$ cat src/rtl/bnn_pkg.sv
// Shared BNN weight-load definitions: frame sizing, nibble width, TX state
// encoding and the reset weight values also used by the BNN core.
`default_nettype none

package bnn_pkg;
  localparam int NUM_NEURONS = 12;
  localparam int NIB_W       = 4;
  localparam int CNT_W       = $clog2(NUM_NEURONS + 1);

  typedef enum logic [2:0] {
    ST_IDLE = 3'd0,
    ST_WAIT = 3'd1,
    ST_LO   = 3'd2,
    ST_HI   = 3'd3,
    ST_DONE = 3'd4
  } state_e;

  localparam logic [2*NIB_W-1:0] RST_WEIGHT_BYTE = '0;
  localparam logic [NIB_W-1:0]   RST_NIBBLE      = '0;
endpackage

`default_nettype wire

$ cat src/rtl/bnn_weight_stream_tx_if.sv
// Byte input, nibble output and status bundle of the weight-stream transmitter.
`default_nettype none

interface bnn_weight_stream_tx_if #(
  parameter int NIB_W = bnn_pkg::NIB_W,
  parameter int CNT_W = bnn_pkg::CNT_W
);
  logic               start;
  logic               abort;
  logic [2*NIB_W-1:0] byte_in;
  logic               byte_valid;
  logic               byte_ready;
  logic [NIB_W-1:0]   nib_out;
  logic               load_en;
  logic               busy;
  logic               done;
  logic [CNT_W-1:0]   sent_cnt;
  logic               rx_misaligned;

  modport master (
    output start, abort, byte_in, byte_valid,
    input  byte_ready, nib_out, load_en, busy, done, sent_cnt, rx_misaligned
  );

  modport slave (
    input  start, abort, byte_in, byte_valid,
    output byte_ready, nib_out, load_en, busy, done, sent_cnt, rx_misaligned
  );
endinterface

`default_nettype wire

$ cat src/rtl/bnn_byte_fifo.sv
// Synchronous byte FIFO with flush; also exposes the entry behind the head,
// bypassing a same-cycle push when the head is the only stored entry.
`default_nettype none

module bnn_byte_fifo #(
  parameter int DEPTH = 4,
  parameter int W     = 8
) (
  input  wire logic         clk,
  input  wire logic         reset,
  input  wire logic         flush_i,
  input  wire logic         push_i,
  input  wire logic         pop_i,
  input  wire logic [W-1:0] din_i,
  output logic      [W-1:0] dout_o,
  output logic      [W-1:0] dnext_o,
  output logic              has_next_o,
  output logic              full_o,
  output logic              empty_o
);
  localparam int AW = $clog2(DEPTH);

  logic [W-1:0]  mem_q [DEPTH];
  logic [AW-1:0] rd_q, wr_q;
  logic [AW:0]   count_q, count_d;
  logic          do_push, do_pop;
  logic [AW-1:0] rd_next;

  assign full_o  = (count_q == (AW+1)'(DEPTH));
  assign empty_o = (count_q == '0);
  assign do_push = push_i && !flush_i && (!full_o || pop_i);
  assign do_pop  = pop_i && !flush_i && !empty_o;
  assign rd_next = rd_q + 1'b1;

  assign dout_o     = mem_q[rd_q];
  assign has_next_o = (count_q >= (AW+1)'(2)) || push_i;
  assign dnext_o    = (count_q >= (AW+1)'(2)) ? mem_q[rd_next] : din_i;

  always_comb begin
    count_d = count_q;
    case ({do_push, do_pop})
      2'b10:   count_d = count_q + 1'b1;
      2'b01:   count_d = count_q - 1'b1;
      default: count_d = count_q;
    endcase
    if (flush_i) count_d = '0;
  end

  always_ff @(posedge clk or posedge reset) begin
    if (reset) begin
      rd_q    <= '0;
      wr_q    <= '0;
      count_q <= '0;
    end else begin
      count_q <= count_d;
      if (flush_i) begin
        rd_q <= '0;
        wr_q <= '0;
      end else begin
        if (do_push) wr_q <= wr_q + 1'b1;
        if (do_pop)  rd_q <= rd_next;
      end
    end
  end

  always_ff @(posedge clk) begin
    if (do_push) mem_q[wr_q] <= din_i;
  end
endmodule

`default_nettype wire

$ cat src/rtl/bnn_weight_stream_tx.sv
// Weight-stream transmitter: buffers weight bytes and sends each as a low/high
// nibble pair with load_en, one frame of NUM_NEURONS bytes per start.
`default_nettype none

module bnn_weight_stream_tx #(
  parameter int NUM_NEURONS = bnn_pkg::NUM_NEURONS,
  parameter int FIFO_DEPTH  = 4,
  parameter int NIB_W       = bnn_pkg::NIB_W
) (
  input wire logic             clk,
  input wire logic             reset,
  bnn_weight_stream_tx_if.slave bus
);
  import bnn_pkg::*;

  localparam logic [CNT_W-1:0] LAST = CNT_W'(NUM_NEURONS);

  state_e             state_q;
  logic [NIB_W-1:0]   nib_q;
  logic               load_en_q, busy_q, done_q, mis_q;
  logic [CNT_W-1:0]   sent_q, sent_d;
  logic [2*NIB_W-1:0] fifo_head, fifo_next;
  logic               fifo_has_next, fifo_full, fifo_empty;
  logic               push, pop;

  // abort outranks a simultaneous push: the byte is dropped, not flushed later
  assign push   = bus.byte_valid && !fifo_full && !bus.abort;
  assign pop    = (state_q == ST_HI) && !bus.abort;
  assign sent_d = sent_q + 1'b1;

  bnn_byte_fifo #(.DEPTH(FIFO_DEPTH), .W(2*NIB_W)) u_fifo (
    .clk        (clk),
    .reset      (reset),
    .flush_i    (bus.abort),
    .push_i     (push),
    .pop_i      (pop),
    .din_i      (bus.byte_in),
    .dout_o     (fifo_head),
    .dnext_o    (fifo_next),
    .has_next_o (fifo_has_next),
    .full_o     (fifo_full),
    .empty_o    (fifo_empty)
  );

  always_ff @(posedge clk or posedge reset) begin
    if (reset) begin
      state_q   <= ST_IDLE;
      nib_q     <= RST_NIBBLE;
      load_en_q <= 1'b0;
      busy_q    <= 1'b0;
      done_q    <= 1'b0;
      sent_q    <= '0;
      mis_q     <= 1'b0;
    end else begin
      load_en_q <= 1'b0;
      done_q    <= 1'b0;
      if (bus.abort) begin
        // LO nibble already consumed by the receiver, HI never arrives
        if (state_q == ST_HI) mis_q <= 1'b1;
        state_q <= ST_IDLE;
        busy_q  <= 1'b0;
      end else begin
        case (state_q)
          ST_IDLE: if (bus.start) begin
            state_q <= ST_WAIT;
            busy_q  <= 1'b1;
            sent_q  <= '0;
          end
          ST_WAIT: if (!fifo_empty) begin
            state_q   <= ST_LO;
            load_en_q <= 1'b1;
            nib_q     <= fifo_head[NIB_W-1:0];
          end
          ST_LO: begin
            state_q   <= ST_HI;
            load_en_q <= 1'b1;
            nib_q     <= fifo_head[2*NIB_W-1:NIB_W];
          end
          ST_HI: begin
            sent_q <= sent_d;
            if (sent_d == LAST) begin
              state_q <= ST_DONE;
              done_q  <= 1'b1;
            end else if (fifo_has_next) begin
              state_q   <= ST_LO;
              load_en_q <= 1'b1;
              nib_q     <= fifo_next[NIB_W-1:0];
            end else begin
              state_q <= ST_WAIT;
            end
          end
          ST_DONE: begin
            state_q <= ST_IDLE;
            busy_q  <= 1'b0;
          end
          default: begin
            state_q <= ST_IDLE;
            busy_q  <= 1'b0;
          end
        endcase
      end
    end
  end

  assign bus.byte_ready    = !fifo_full;
  assign bus.nib_out       = nib_q;
  assign bus.load_en       = load_en_q;
  assign bus.busy          = busy_q;
  assign bus.done          = done_q;
  assign bus.sent_cnt      = sent_q;
  assign bus.rx_misaligned = mis_q;
endmodule

`default_nettype wire

$ cat src/flat_wrapper.sv
// flat-port wrapper written by rule: the top's interface ports become plain ports
module bnn_weight_stream_tx_flat import bnn_pkg::*;
#(
  parameter int NUM_NEURONS = bnn_pkg::NUM_NEURONS,
  parameter int FIFO_DEPTH  = 4,
  parameter int NIB_W       = bnn_pkg::NIB_W
)
  (clk, reset, bus_start, bus_abort, bus_byte_in, bus_byte_valid, bus_byte_ready, bus_nib_out, bus_load_en, bus_busy, bus_done, bus_sent_cnt, bus_rx_misaligned);
  bnn_weight_stream_tx_if #(.NIB_W(NIB_W), .CNT_W(4)) bus_i ();
  input wire logic clk;
  input wire logic reset;
  input wire logic [$bits(bus_i.start)-1:0] bus_start;
  input wire logic [$bits(bus_i.abort)-1:0] bus_abort;
  input wire logic [$bits(bus_i.byte_in)-1:0] bus_byte_in;
  input wire logic [$bits(bus_i.byte_valid)-1:0] bus_byte_valid;
  output wire logic [$bits(bus_i.byte_ready)-1:0] bus_byte_ready;
  output wire logic [$bits(bus_i.nib_out)-1:0] bus_nib_out;
  output wire logic [$bits(bus_i.load_en)-1:0] bus_load_en;
  output wire logic [$bits(bus_i.busy)-1:0] bus_busy;
  output wire logic [$bits(bus_i.done)-1:0] bus_done;
  output wire logic [$bits(bus_i.sent_cnt)-1:0] bus_sent_cnt;
  output wire logic [$bits(bus_i.rx_misaligned)-1:0] bus_rx_misaligned;
  assign bus_i.start = bus_start;
  assign bus_i.abort = bus_abort;
  assign bus_i.byte_in = bus_byte_in;
  assign bus_i.byte_valid = bus_byte_valid;
  assign bus_byte_ready = bus_i.byte_ready;
  assign bus_nib_out = bus_i.nib_out;
  assign bus_load_en = bus_i.load_en;
  assign bus_busy = bus_i.busy;
  assign bus_done = bus_i.done;
  assign bus_sent_cnt = bus_i.sent_cnt;
  assign bus_rx_misaligned = bus_i.rx_misaligned;
  bnn_weight_stream_tx #(.NUM_NEURONS(NUM_NEURONS), .FIFO_DEPTH(FIFO_DEPTH), .NIB_W(NIB_W)) u_core (.clk(clk), .reset(reset), .bus(bus_i));
endmodule
$ cat config.mk
export PLATFORM = asap7
export DESIGN_NAME = bnn_weight_stream_tx_flat
export DESIGN_NICKNAME = d
export VERILOG_FILES = /design/src/rtl/bnn_pkg.sv /design/src/rtl/bnn_weight_stream_tx_if.sv /design/src/rtl/bnn_byte_fifo.sv /design/src/rtl/bnn_weight_stream_tx.sv /design/src/flat_wrapper.sv
export SDC_FILE = /design/constraint.sdc
export NUM_CORES = 1
export LEC_CHECK = 0
export BUFFER_PORTS_ARGS = -buffer_cell BUFx2_ASAP7_75t_R
export CAP_MARGIN = 10
export CORE_AREA = 2.5 2.5 11.8 12
export CORNER = BC
export DETAILED_ROUTE_END_ITERATION = 10
export DIE_AREA = 0 0 14.3 14.5
export PLACE_DENSITY = 0.77
export SKIP_LAST_GASP = 1
export SLEW_MARGIN = 25
export SYNTH_ARGS = -nofsm -noshare
export SYNTH_HDL_FRONTEND = slang
export SYNTH_HIERARCHICAL = 1
export SYNTH_MINIMUM_KEEP_SIZE = 0
export SYNTH_SLANG_ARGS = --single-unit
$ cat constraint.sdc
# times in ps, capacitances in fF
create_clock -name clk -period 230 [get_ports clk]
set_input_delay 69 -clock clk [delete_from_list [all_inputs] [get_ports clk]]
set_output_delay 69 -clock clk [all_outputs]
set_load 2 [all_outputs]
$ cat asap7_excerpts/config.mk
# From asap7/config.mk (excerpt)
# The design's config.mk overrides what is set with ?=.
export DONT_USE_CELLS          = *x1p*_ASAP7* *xp*_ASAP7*
export DONT_USE_CELLS          += SDF* ICG*
export IO_PLACER_H             ?= M4
export IO_PLACER_V             ?= M5
export MIN_ROUTING_LAYER       ?= M2
export MIN_CLK_ROUTING_LAYER   ?= M4
export MAX_ROUTING_LAYER       ?= M7
$ cat asap7_excerpts/tech.lef
# From asap7/lef/asap7_tech_1x_201209.lef (excerpt)
LAYER M1
  TYPE ROUTING ;
  DIRECTION VERTICAL ;
  PITCH 0.036 ;
  WIDTH 0.018 ;
END M1
LAYER M2
  TYPE ROUTING ;
  DIRECTION HORIZONTAL ;
  WIDTH 0.018 ;
  PITCH 0.045 0.036 ;
END M2
LAYER M3
  TYPE ROUTING ;
  DIRECTION VERTICAL ;
  PITCH 0.036 ;
  WIDTH 0.018 ;
END M3
LAYER M4
  TYPE ROUTING ;
  DIRECTION HORIZONTAL ;
  PITCH 0.048 ;
  WIDTH 0.024 ;
END M4
LAYER M5
  TYPE ROUTING ;
  DIRECTION VERTICAL ;
  PITCH 0.048 ;
  WIDTH 0.024 ;
END M5
LAYER M6
  TYPE ROUTING ;
  DIRECTION HORIZONTAL ;
  PITCH 0.064 ;
  WIDTH 0.032 ;
END M6
LAYER M7
  TYPE ROUTING ;
  DIRECTION VERTICAL ;
  PITCH 0.064 ;
  WIDTH 0.032 ;
  TYPE ROUTING ;
  DIRECTION VERTICAL ;
END M7
# From asap7/lef/asap7sc7p5t_28_R_1x_220121a.lef (excerpt)
SITE asap7sc7p5t
  CLASS CORE ;
  SIZE 0.054 BY 0.270 ;
END asap7sc7p5t
$ cat asap7_excerpts/setRC.tcl
# From asap7/setRC.tcl (excerpt)
# Resistance in kohm and capacitance in fF, per um of wire. Final timing uses extracted values instead.
set_layer_rc -layer M2 -resistance 4.62311E-02 -capacitance 1.84542E-01
set_layer_rc -layer M3 -resistance 3.63251E-02 -capacitance 1.53955E-01
set_layer_rc -layer M4 -resistance 2.03083E-02 -capacitance 1.89434E-01
set_layer_rc -layer M5 -resistance 1.93005E-02 -capacitance 1.71593E-01
set_layer_rc -layer M6 -resistance 1.18619E-02 -capacitance 1.76146E-01
set_layer_rc -layer M7 -resistance 1.25311E-02 -capacitance 1.47030E-01
set_wire_rc -signal -resistance 3.23151E-02 -capacitance 1.73323E-01
set_wire_rc -clock -resistance 5.13971E-02 -capacitance 1.44549E-01
$ cat asap7_excerpts/cells.lib
/* An excerpt, not the whole library; the values are those that the flow read. It holds, for a
   selection of cell families, the type with the most total area after synthesis. Some cells of the
   worst setup path after layout are included. Delay tables are given for some arcs of that path.
   Further tables are examples, with their first few index points only. All files have the units and
   conditions of the first. Everything else is left out. */
/* asap7/lib/NLDM/asap7sc7p5t_AO_RVT_FF_nldm_211120.lib.gz */
library (asap7sc7p5t_AO_RVT_FF_nldm_211120) {
  delay_model : table_lookup;
  capacitive_load_unit (1,ff);
  leakage_power_unit : "1pW";
  time_unit : "1ps";
  voltage_unit : "1V";
  nom_temperature : 0;
  nom_voltage : 0.77;
  operating_conditions (PVT_0P77V_0C) {
    process : 1;
    temperature : 0;
    voltage : 0.77;
  }
  cell (AO21x1_ASAP7_75t_R) {
    area : 0.08748;
    leakage_power () {
      value : 82.0151;
    }
    pin (Y) {
      direction : output;
      function : "(A1 * A2) + (B)";
    }
    pin (A1) {
      direction : input;
      capacitance : 0.620008;
    }
    pin (A2) {
      direction : input;
      capacitance : 0.634173;
    }
    pin (B) {
      direction : input;
      capacitance : 0.634463;
    }
  }
}
/* asap7/lib/NLDM/asap7sc7p5t_INVBUF_RVT_FF_nldm_220122.lib.gz */
library (asap7sc7p5t_INVBUF_RVT_FF_nldm_211120) {
  cell (INVx1_ASAP7_75t_R) {
    area : 0.04374;
    leakage_power () {
      value : 32.6162;
    }
    pin (Y) {
      direction : output;
      function : "!A";
    }
    pin (A) {
      direction : input;
      capacitance : 0.683716;
    }
  }
}
/* asap7/lib/NLDM/asap7sc7p5t_SIMPLE_RVT_FF_nldm_211120.lib.gz */
library (asap7sc7p5t_SIMPLE_RVT_FF_nldm_250407) {
  lu_table_template (delay_template_7x7) {
    variable_1 : input_net_transition;
    variable_2 : total_output_net_capacitance;
  }
  cell (AND3x1_ASAP7_75t_R) {
    area : 0.08748;
    cell_leakage_power : 64.4823;
    leakage_power () {
      value : 64.4823;
    }
    pin (Y) {
      direction : output;
      function : "(A * B * C)";
      timing () {
        related_pin : "C";
        timing_sense : positive_unate;
        timing_type : combinational;
        cell_fall (delay_template_7x7) {
          index_1 ("5, 10, 20, 40, 80, 160, 320");
          index_2 ("0.72, 1.44, 2.88, 5.76, 11.52, 23.04, 46.08");
          values ( \
            "11.4215, 13.3751, 16.9057, 23.6723, 37.0274, 63.6743, 116.904", \
            "13.1027, 15.0537, 18.5917, 25.3606, 38.7264, 65.3638, 118.613", \
            "15.9746, 17.9579, 21.5274, 28.2997, 41.6746, 68.3109, 121.508", \
            "20.0091, 22.0642, 25.6933, 32.5355, 45.9396, 72.5796, 125.792", \
            "25.5281, 27.711, 31.4229, 38.2771, 51.6962, 78.3985, 131.616", \
            "33.1798, 35.5966, 39.5165, 46.4319, 59.8208, 86.5019, 139.816", \
            "44.1841, 46.9954, 51.2825, 58.402, 71.8316, 98.5371, 151.861" \
          );
        }
      }
    }
    pin (A) {
      direction : input;
      capacitance : 0.653322;
    }
    pin (B) {
      direction : input;
      capacitance : 0.612447;
    }
    pin (C) {
      direction : input;
      capacitance : 0.645417;
    }
  }
  cell (OR4x2_ASAP7_75t_R) {
    area : 0.11664;
    pin (Y) {
      direction : output;
      function : "(A) + (B) + (C) + (D)";
      timing () {
        related_pin : "D";
        timing_sense : positive_unate;
        timing_type : combinational;
        cell_fall (delay_template_7x7) {
          index_1 ("5, 10, 20, 40, 80, 160, 320");
          index_2 ("1.44, 2.88, 5.76, 11.52, 23.04, 46.08, 92.16");
          values ( \
            "31.6042, 34.883, 40.1276, 48.715, 63.5289, 91.0191, 144.699", \
            "32.4115, 35.6892, 40.9294, 49.5161, 64.3388, 91.8198, 145.517", \
            "33.878, 37.1541, 42.398, 50.9912, 65.8296, 93.2851, 147.001", \
            "36.5125, 39.7872, 45.0362, 53.6431, 68.4778, 95.9595, 149.639", \
            "40.348, 43.728, 49.1391, 57.9138, 72.9152, 100.441, 154.157", \
            "46.912, 50.4229, 55.989, 64.9699, 80.2001, 108.002, 161.838", \
            "59.0881, 62.8772, 68.7907, 78.2543, 93.878, 121.819, 175.719" \
          );
        }
      }
    }
    pin (A) {
      direction : input;
      capacitance : 0.656953;
    }
    pin (B) {
      direction : input;
      capacitance : 0.61397;
    }
    pin (C) {
      direction : input;
      capacitance : 0.611683;
    }
    pin (D) {
      direction : input;
      capacitance : 0.629715;
    }
  }
}
/* asap7/lib/NLDM/asap7sc7p5t_SEQ_RVT_FF_nldm_220123.lib */
library (asap7sc7p5t_SEQ_RVT_FF_nldm_220123) {
  lu_table_template (delay_template_7x7) {
    variable_1 : input_net_transition;
    variable_2 : total_output_net_capacitance;
  }
  power_lut_template (passive_power_template_7x1) {
    variable_1 : input_transition_time;
  }
  cell (DFFASRHQNx1_ASAP7_75t_R) {
    area : 0.37908;
    pin (QN) {
      direction : output;
      function : "IQN";
      timing () {
        related_pin : "CLK";
        timing_sense : non_unate;
        timing_type : rising_edge;
        cell_rise (delay_template_7x7) {
          index_1 ("5, 10, 20, 40, 80, 160, 320");
          index_2 ("0.72, 1.44, 2.88, 5.76, 11.52, 23.04, 46.08");
          values ( \
            "36.9439, 40.4758, 46.3054, 55.9834, 72.4464, 103.23, 163.707", \
            "38.459, 42.001, 47.8334, 57.5094, 74.0094, 104.727, 165.441", \
            "41.1668, 44.7092, 50.5411, 60.2201, 76.7139, 107.432, 168.159", \
            "45.1073, 48.6359, 54.4694, 64.1477, 80.6348, 111.372, 172.001", \
            "50.24, 53.786, 59.6159, 69.2883, 85.7843, 116.456, 177.253", \
            "56.9003, 60.432, 66.263, 75.9417, 92.3965, 123.158, 183.723", \
            "64.9872, 68.507, 74.3301, 83.9773, 100.474, 131.281, 191.669" \
          );
        }
      }
    }
    pin (CLK) {
      direction : input;
      capacitance : 0.503152;
    }
    pin (D) {
      direction : input;
      capacitance : 0.623429;
    }
    pin (RESETN) {
      direction : input;
      capacitance : 0.802909;
    }
    pin (SETN) {
      direction : input;
      capacitance : 1.16446;
    }
    ff (IQN,IQNN) {
      clear : "!SETN";
      clocked_on : "CLK";
      next_state : "!D";
      preset : "!RESETN";
    }
  }
  cell (DFFHQNx1_ASAP7_75t_R) {
    area : 0.2916;
    leakage_power () {
      value : 150.698;
    }
    pin (QN) {
      direction : output;
      function : "IQN";
    }
    pin (CLK) {
      direction : input;
      capacitance : 0.52201;
      internal_power () {
        when : "(!D * !QN)";
        fall_power (passive_power_template_7x1) {
          index_1 ("5, 10");
          values ( \
            "0.729938, 0.724046" \
          );
        }
      }
    }
    pin (D) {
      direction : input;
      capacitance : 0.62135;
    }
    ff (IQN,IQNN) {
      clocked_on : "CLK";
      next_state : "!D";
    }
  }
}
## Word level (Yosys, flattened, before mapping)

Memories as Yosys holds them, arrays and structs flattened.
Index checks and enable logic that the tools add are counted.

- Register bits: 22
- Bits in writable memories: 32
- Input port bits: 13
- Output and inout bits: 13
- Word-level logic and storage cells: 89
- Memories: 1

- Add/sub/neg operators: 5
- Order comparisons: 1
- Equal/unequal tests: 14
- Multiplexer cells: 32
- Bitwise logic cells: 1
- Reductions and logical operators: 25

Memory list:

| name | words | bits a word | rd ports | clocked after Yosys merged registers in | wr ports | line | source |
|---|---|---|---|---|---|---|---|
| u_core.u_fifo.mem_q | 4 | 8 | 2 | 0 | 1 | bnn_byte_fifo.sv:23 | `logic [W-1:0] mem_q [DEPTH];` |

Operators with widths:

| kind | count |
|---|---|
| two-way mux 4 bit | 5 |
| two-way mux 3 bit | 5 |
| one-hot mux 3 bit (4 select lines) | 1 |
| one-hot mux 4 bit (3 select lines) | 1 |
| two-way mux 1 bit | 11 |
| two-way mux 2 bit | 5 |
| one-hot mux 4 bit (2 select lines) | 1 |
| logical AND 1 bit | 7 |
| equality test 3 x 2 -> 1 bit, second input constant | 2 |
| logical NOT 3 bit | 2 |
| inequality test 2 bit, second input constant | 3 |
| inequality test 3 bit, second input constant | 2 |
| one-hot mux 3 bit (2 select lines) | 1 |
| AND reduction 2 bit | 3 |
| nonzero test 2 bit | 3 |
| nonzero test 3 bit | 2 |
| AND reduction 5 bit | 1 |
| adder 2 x 1 -> 2 bit, second input constant | 2 |
| adder 4 x 1 -> 4 bit, second input constant | 1 |
| equality test 4 bit, second input constant | 1 |
| inequality test 2 x 1 -> 1 bit, second input constant | 2 |
| adder 3 x 1 -> 3 bit, second input constant | 1 |
| equality test 3 x 1 -> 1 bit, second input constant | 1 |
| equality test 3 bit, second input constant | 1 |
| 11 further kinds | 14 |

## Logic depth before layout (Yosys ltp)

- Depth after elaboration: 9
- Depth in mapped cells: 12
- Mapped depth without buffers: 10

## By module

Netlist, hierarchy kept.

Modules (own cells, without submodules):

| module | times used | cells each | area each (um^2) | seq. area each (um^2) |
|---|---|---|---|---|
| bnn_byte_fifo | 1 | 277 | 33.257 | 11.985 |
| bnn_weight_stream_tx | 1 | 97 | 12.918 | 5.686 |

## Worst setup path before layout

OpenSTA, ideal clock, no wires.

- Kind: reg-to-reg
- Start point: reg u_core.u_fifo.count_q[2]
- End point: reg u_core.nib_q[0] (netlist: u_core/bus.nib_out[0])
- Setup time: 14.7 ps
- Data arrival time: 234.1 ps
- Required time: 215.3 ps
- Path slack: -18.8 ps
- Stages on the path, launching flop included: 13
- Buffers on the path: 2
- Clock period less this slack: 248.8 ps
- Path through: DFFASRHQNx1 BUFx3 INVx1 AND3x1 INVx1 AND3x1 BUFx2 INVx1 NAND2x1 AND2x2 AO221x1 NAND2x2 AO22x2

- Word-level cells in the longest chain between the ends: 7

Ends and longest elaborated chain:

| element | line | source |
|---|---|---|
| start: declaration | bnn_byte_fifo.sv:25 | `logic [AW:0] count_q, count_d;` |
| start signal: assignment | bnn_byte_fifo.sv:55 | `count_q <= count_d;` |
| equality test 3 bit | bnn_byte_fifo.sv:29 | `assign full_o = (count_q == (AW+1)'(DEPTH));` |
| net u_core.fifo_full | bnn_weight_stream_tx.sv:23 | `logic fifo_has_next, fifo_full, fifo_empty;` |
| logical NOT 1 bit | - |  |
| net bus_byte_ready | flat_wrapper.sv:16 | `output wire logic [$bits(bus_i.byte_ready)-1:0] bus_byte_ready;` |
| logical AND 1 bit (2 in a row) | bnn_weight_stream_tx.sv:27 | `assign push = bus.byte_valid && !fifo_full && !bus.abort;` |
| net u_core.push | bnn_weight_stream_tx.sv:24 | `logic push, pop;` |
| logical OR 1 bit | bnn_byte_fifo.sv:36 | `assign has_next_o = (count_q >= (AW+1)'(2)) \|\| push_i;` |
| net u_core.fifo_has_next | bnn_weight_stream_tx.sv:23 |  |
| inequality test 2 x 1 -> 1 bit (no line) | - |  |
| AND reduction 5 bit (no line) | - |  |
| end signal: assignment | bnn_weight_stream_tx.sv:72 | `nib_q <= fifo_head[NIB_W-1:0];` |
| end signal: assignment | bnn_weight_stream_tx.sv:77 | `nib_q <= fifo_head[2*NIB_W-1:NIB_W];` |
| end signal: assignment | bnn_weight_stream_tx.sv:87 | `nib_q <= fifo_next[NIB_W-1:0];` |
| end: declaration | bnn_weight_stream_tx.sv:19 | `logic [NIB_W-1:0] nib_q;` |

The timed path passes the listed nets, and every way through them passes these cells. The select of a mux whose other input is x is not followed.
A chain may end at the register's enable or synchronous reset.

## Worst setup path after layout

- Start point: reg u_core.state_q[0]
- End point: reg u_core.u_fifo.wr_q[1]

- Word-level cells in the longest chain between the ends: 5

Ends and longest elaborated chain:

| element | line | source |
|---|---|---|
| start: declaration | bnn_weight_stream_tx.sv:18 | `state_e state_q;` |
| start signal: assignment | bnn_weight_stream_tx.sv:47 | `state_q <= ST_IDLE;` |
| start signal: assignment | bnn_weight_stream_tx.sv:60 | `state_q <= ST_IDLE;` |
| start signal: assignment | bnn_weight_stream_tx.sv:65 | `state_q <= ST_WAIT;` |
| equality test 3 x 2 -> 1 bit | bnn_weight_stream_tx.sv:28 | `assign pop = (state_q == ST_HI) && !bus.abort;` |
| logical AND 1 bit | bnn_weight_stream_tx.sv:28 |  |
| net u_core.pop | bnn_weight_stream_tx.sv:24 |  |
| logical OR 1 bit | bnn_byte_fifo.sv:31 | `assign do_push = push_i && !flush_i && (!full_o \|\| pop_i);` |
| logical AND 1 bit | bnn_byte_fifo.sv:31 |  |
| nonzero test 2 bit (no line) | - |  |
| end signal: assignment | bnn_byte_fifo.sv:60 | `if (do_push) wr_q <= wr_q + 1'b1;` |
| end: declaration | bnn_byte_fifo.sv:24 | `logic [AW-1:0] rd_q, wr_q;` |

The timed path passes the listed nets, and every way through them passes these cells.

## Use of the excerpt's cells after synthesis

Instances and area:

| cell | count | area (um^2) |
|---|---|---|
| DFFHQNx1 | 32 | 9.331 |
| DFFASRHQNx1 | 22 | 8.340 |
| AO21x1 | 43 | 3.762 |
| AND3x1 | 42 | 3.674 |
| INVx1 | 63 | 2.756 |
| OR4x2 | 3 | 0.350 |
| other types (30) | 169 | 17.963 |
| total | 374 | 46.175 |

## Cell delays on the worst setup path of the routed design

Loads are pin plus wire capacitance. Wire resistance can move a delay away from a plain table lookup.

- Kind: reg-to-reg
- Clock arrival at the launching flip-flop: 44.6 ps

Arc by arc:

| cell | pins | edge in and out | input wire delay (ps) | input transition (ps) | output load (fF) | cell delay (ps) | output arrival (ps) |
|---|---|---|---|---|---|---|---|
| DFFASRHQNx1 | CLK->QN | rise->rise | 0.0 | 40.2 | 2.75 | 53.9 | 98.5 |
| INVx3 | A->Y | rise->fall | 0.2 | 26.9 | 5.78 | 12.2 | 110.9 |
| AND3x1 | C->Y | fall->fall | 0.8 | 16.6 | 3.70 | 22.0 | 133.8 |
| NAND2x2 | B->Y | fall->rise | 0.8 | 22.0 | 2.10 | 11.8 | 146.3 |
| INVx2 | A->Y | rise->fall | 0.1 | 14.8 | 1.41 | 6.2 | 152.7 |
| OR4x2 | D->Y | fall->fall | 0.1 | 7.2 | 4.38 | 37.7 | 190.4 |
| BUFx3 | A->Y | fall->fall | 0.6 | 20.9 | 14.44 | 26.9 | 217.9 |
| AO31x2 | A3->Y | fall->fall | 3.4 | 31.2 | 1.23 | 19.9 | 241.2 |
| OAI21x1 | A2->Y | fall->rise | 0.1 | 6.8 | 0.92 | 8.5 | 249.8 |

- Data arrival time: 249.9 ps
- Required time: 260.2 ps
- Path slack: 10.3 ps

==> reports/qor.txt <==
status: completed
Hold-fix buffers, CTS: 0
port bufs: 25
routed len/inst: 1.80 microns
Worst R2R Path Depth: 8
Max Root-Sink Buffers: 2
Relative slew margins: 0.711
core area: 84.8 sq um
fill cell count: 488
drt pass-1 iters: 4
max cap viols: 0
drt total wl: 867 microns
CP Capture Type: flip-flop
hold slack: 26.2 ps
Skew-Pair Late Insertion Delay: 47 ps
DR vias/cell: 6.71
commonest cells after routing, fill and taps aside: INVx1, AND3x1, AO21x1
crit path time final: 220 ps
number of global-route vias before repair: 2904
Worst EP required: 260 ps
diode count: 0
Fin Setup TNS: 0 ps
setup bufs post-CTS: 0
die area: 207 sq um
Final Core Density: 0.597
CTS Buf Count: 5
Cells after Synth: 358
Initial Util: 0.523
largest net degree at the start of global routing: 39
grt ovf: 0
1st-iter DRT viols: 130
first-pass GRT wire length: 1.43 mm
Root Buffer: BUFx2
Power Density: 16700 nW/um^2
finished layout cell area: 50.6 sq um
DRC Markers: 0
Ys Warns: 34
Avg Cell Area, Syn: 0.124 sq um
I/O Pins: 26
Final Skew: 5.94 ps
clk slew on worst S/H paths: 40 ps
final hold viol count: 0
RSZ-0062 raised after global routing: false
crit path launch: u_core/state_q[0]
Pleak: 30.0 nW
HPWL Detailed: 673 microns
Post-Syn Area: 44.3 sq um
RD Place Congestion: 0.576
Fmax achieved: 4550 MHz
clock sinks: 54
ANT nets after route: 0
Post-CTS Resized: 0
WS Path Type: flip-flop to flip-flop
commonest non-fill, non-tap cell in the layout: INVx1
CP arrival: 250 ps
Placed Area: 49.7 sq um
VDD IR-drop max: 4620 uV
Area Growth Syn to Fin: 14.2%
Die Ht: 14.5 microns
Tcrit/Tclk final: 0.955
Slew Viols, Final: 0
fin nets: 426
Slew @ Worst Pin: 92.5 ps
Die Wd: 14.3 microns
GRT Util Overall: 0.0507
H-tree Lvls: 2
FF-to-FF Start: u_core/state_q[0]
CTS tree: done
Final setup viols: 0
HP Class: input pin to async pin
Max FO, Critical Path: 17
vias: 3235
type of origin of the critical path: flip-flop
row count: 34
Power Total: 0.000844 W
share of cells above drive strength 1: 0.362
[sequential cells by signal, summed over array words and instances (netlist names)]
| signal | flops |
|---|---|
| u_core/u_fifo/mem_q | 32 |
| u_core/bus.nib_out | 4 |
| u_core/bus.sent_cnt | 4 |
| u_core/state_q | 3 |
| u_core/u_fifo/count_q | 3 |
| u_core/u_fifo/rd_q | 2 |
| u_core/u_fifo/wr_q | 2 |
| u_core/bus.busy | 1 |
| u_core/bus.done | 1 |
| u_core/bus.load_en | 1 |
| u_core/bus.rx_misaligned | 1 |
[where the power goes]
group / total (W) / switching, W / leakage (nW) / internal, W
logic: 0.000252 / 0.000117 / 22.1 / 0.000135
clock network: 0.000172 / 0.000129 / 0.458 / 0.0000427
registers: 0.000420 / 0.0000287 / 7.44 / 0.000392
[critical path, cell delays in order, from the launching register on]
cell and delay [ps]:
DFFASRHQNx1 54, INVx3 12, AND3x1 22, NAND2x2 12, INVx2 6, OR4x2 38, BUFx3 27, AO31x2 20
OAI21x1 9
[final timing paths]
path | slack [ps] | endpoint
setup / recovery | 10 | u_core/u_fifo/wr_q[1]
hold / removal | 26 | u_core/u_fifo/count_q[2]
setup reg to reg | 10 | u_core/u_fifo/wr_q[1]
hold reg to reg | 43 | u_core/u_fifo/wr_q[1]
max in group asynchronous | 168 | u_core/bus.nib_out[3]
min in group clk | 36 | u_core/u_fifo/mem_q[2][7]
[final cells by class]
cell class / count / area [sq um] / share of cell area
Multi-Input combinational cell: 218 / 22.0 / 0.435
Timing Repair Buffer: 47 / 4.10 / 0.0809
Sequential cell: 54 / 17.7 / 0.349
Tie cell: 22 / 0.962 / 0.0190
Clock inverter: 3 / 0.510 / 0.0101
Clock buffer: 5 / 0.365 / 0.00720
Tap cell: 68 / 1.98 / 0.0392
Inverter: 65 / 2.99 / 0.0590
[metrics by stage]
stage,std cells,worst slack [ps]
3_5_place_dp,474,1.40
4_1_cts,482,9.97
2_1_floorplan,378,-0.137
3_3_place_gp,474,3.75
6_report,482,10.3
5_1_grt,482,2.32
[per-layer routing]
metal	routed length, microns	vias to the layer above	GRT usage
M7	0	-	0
M6	0	0	0
M5	23	0	0.0112
M4	68	24	0.0142
M3	432	172	0.101
M2	344	1752	0.119
M1	-	1287	-
Power figures use the tool's default switching activity.
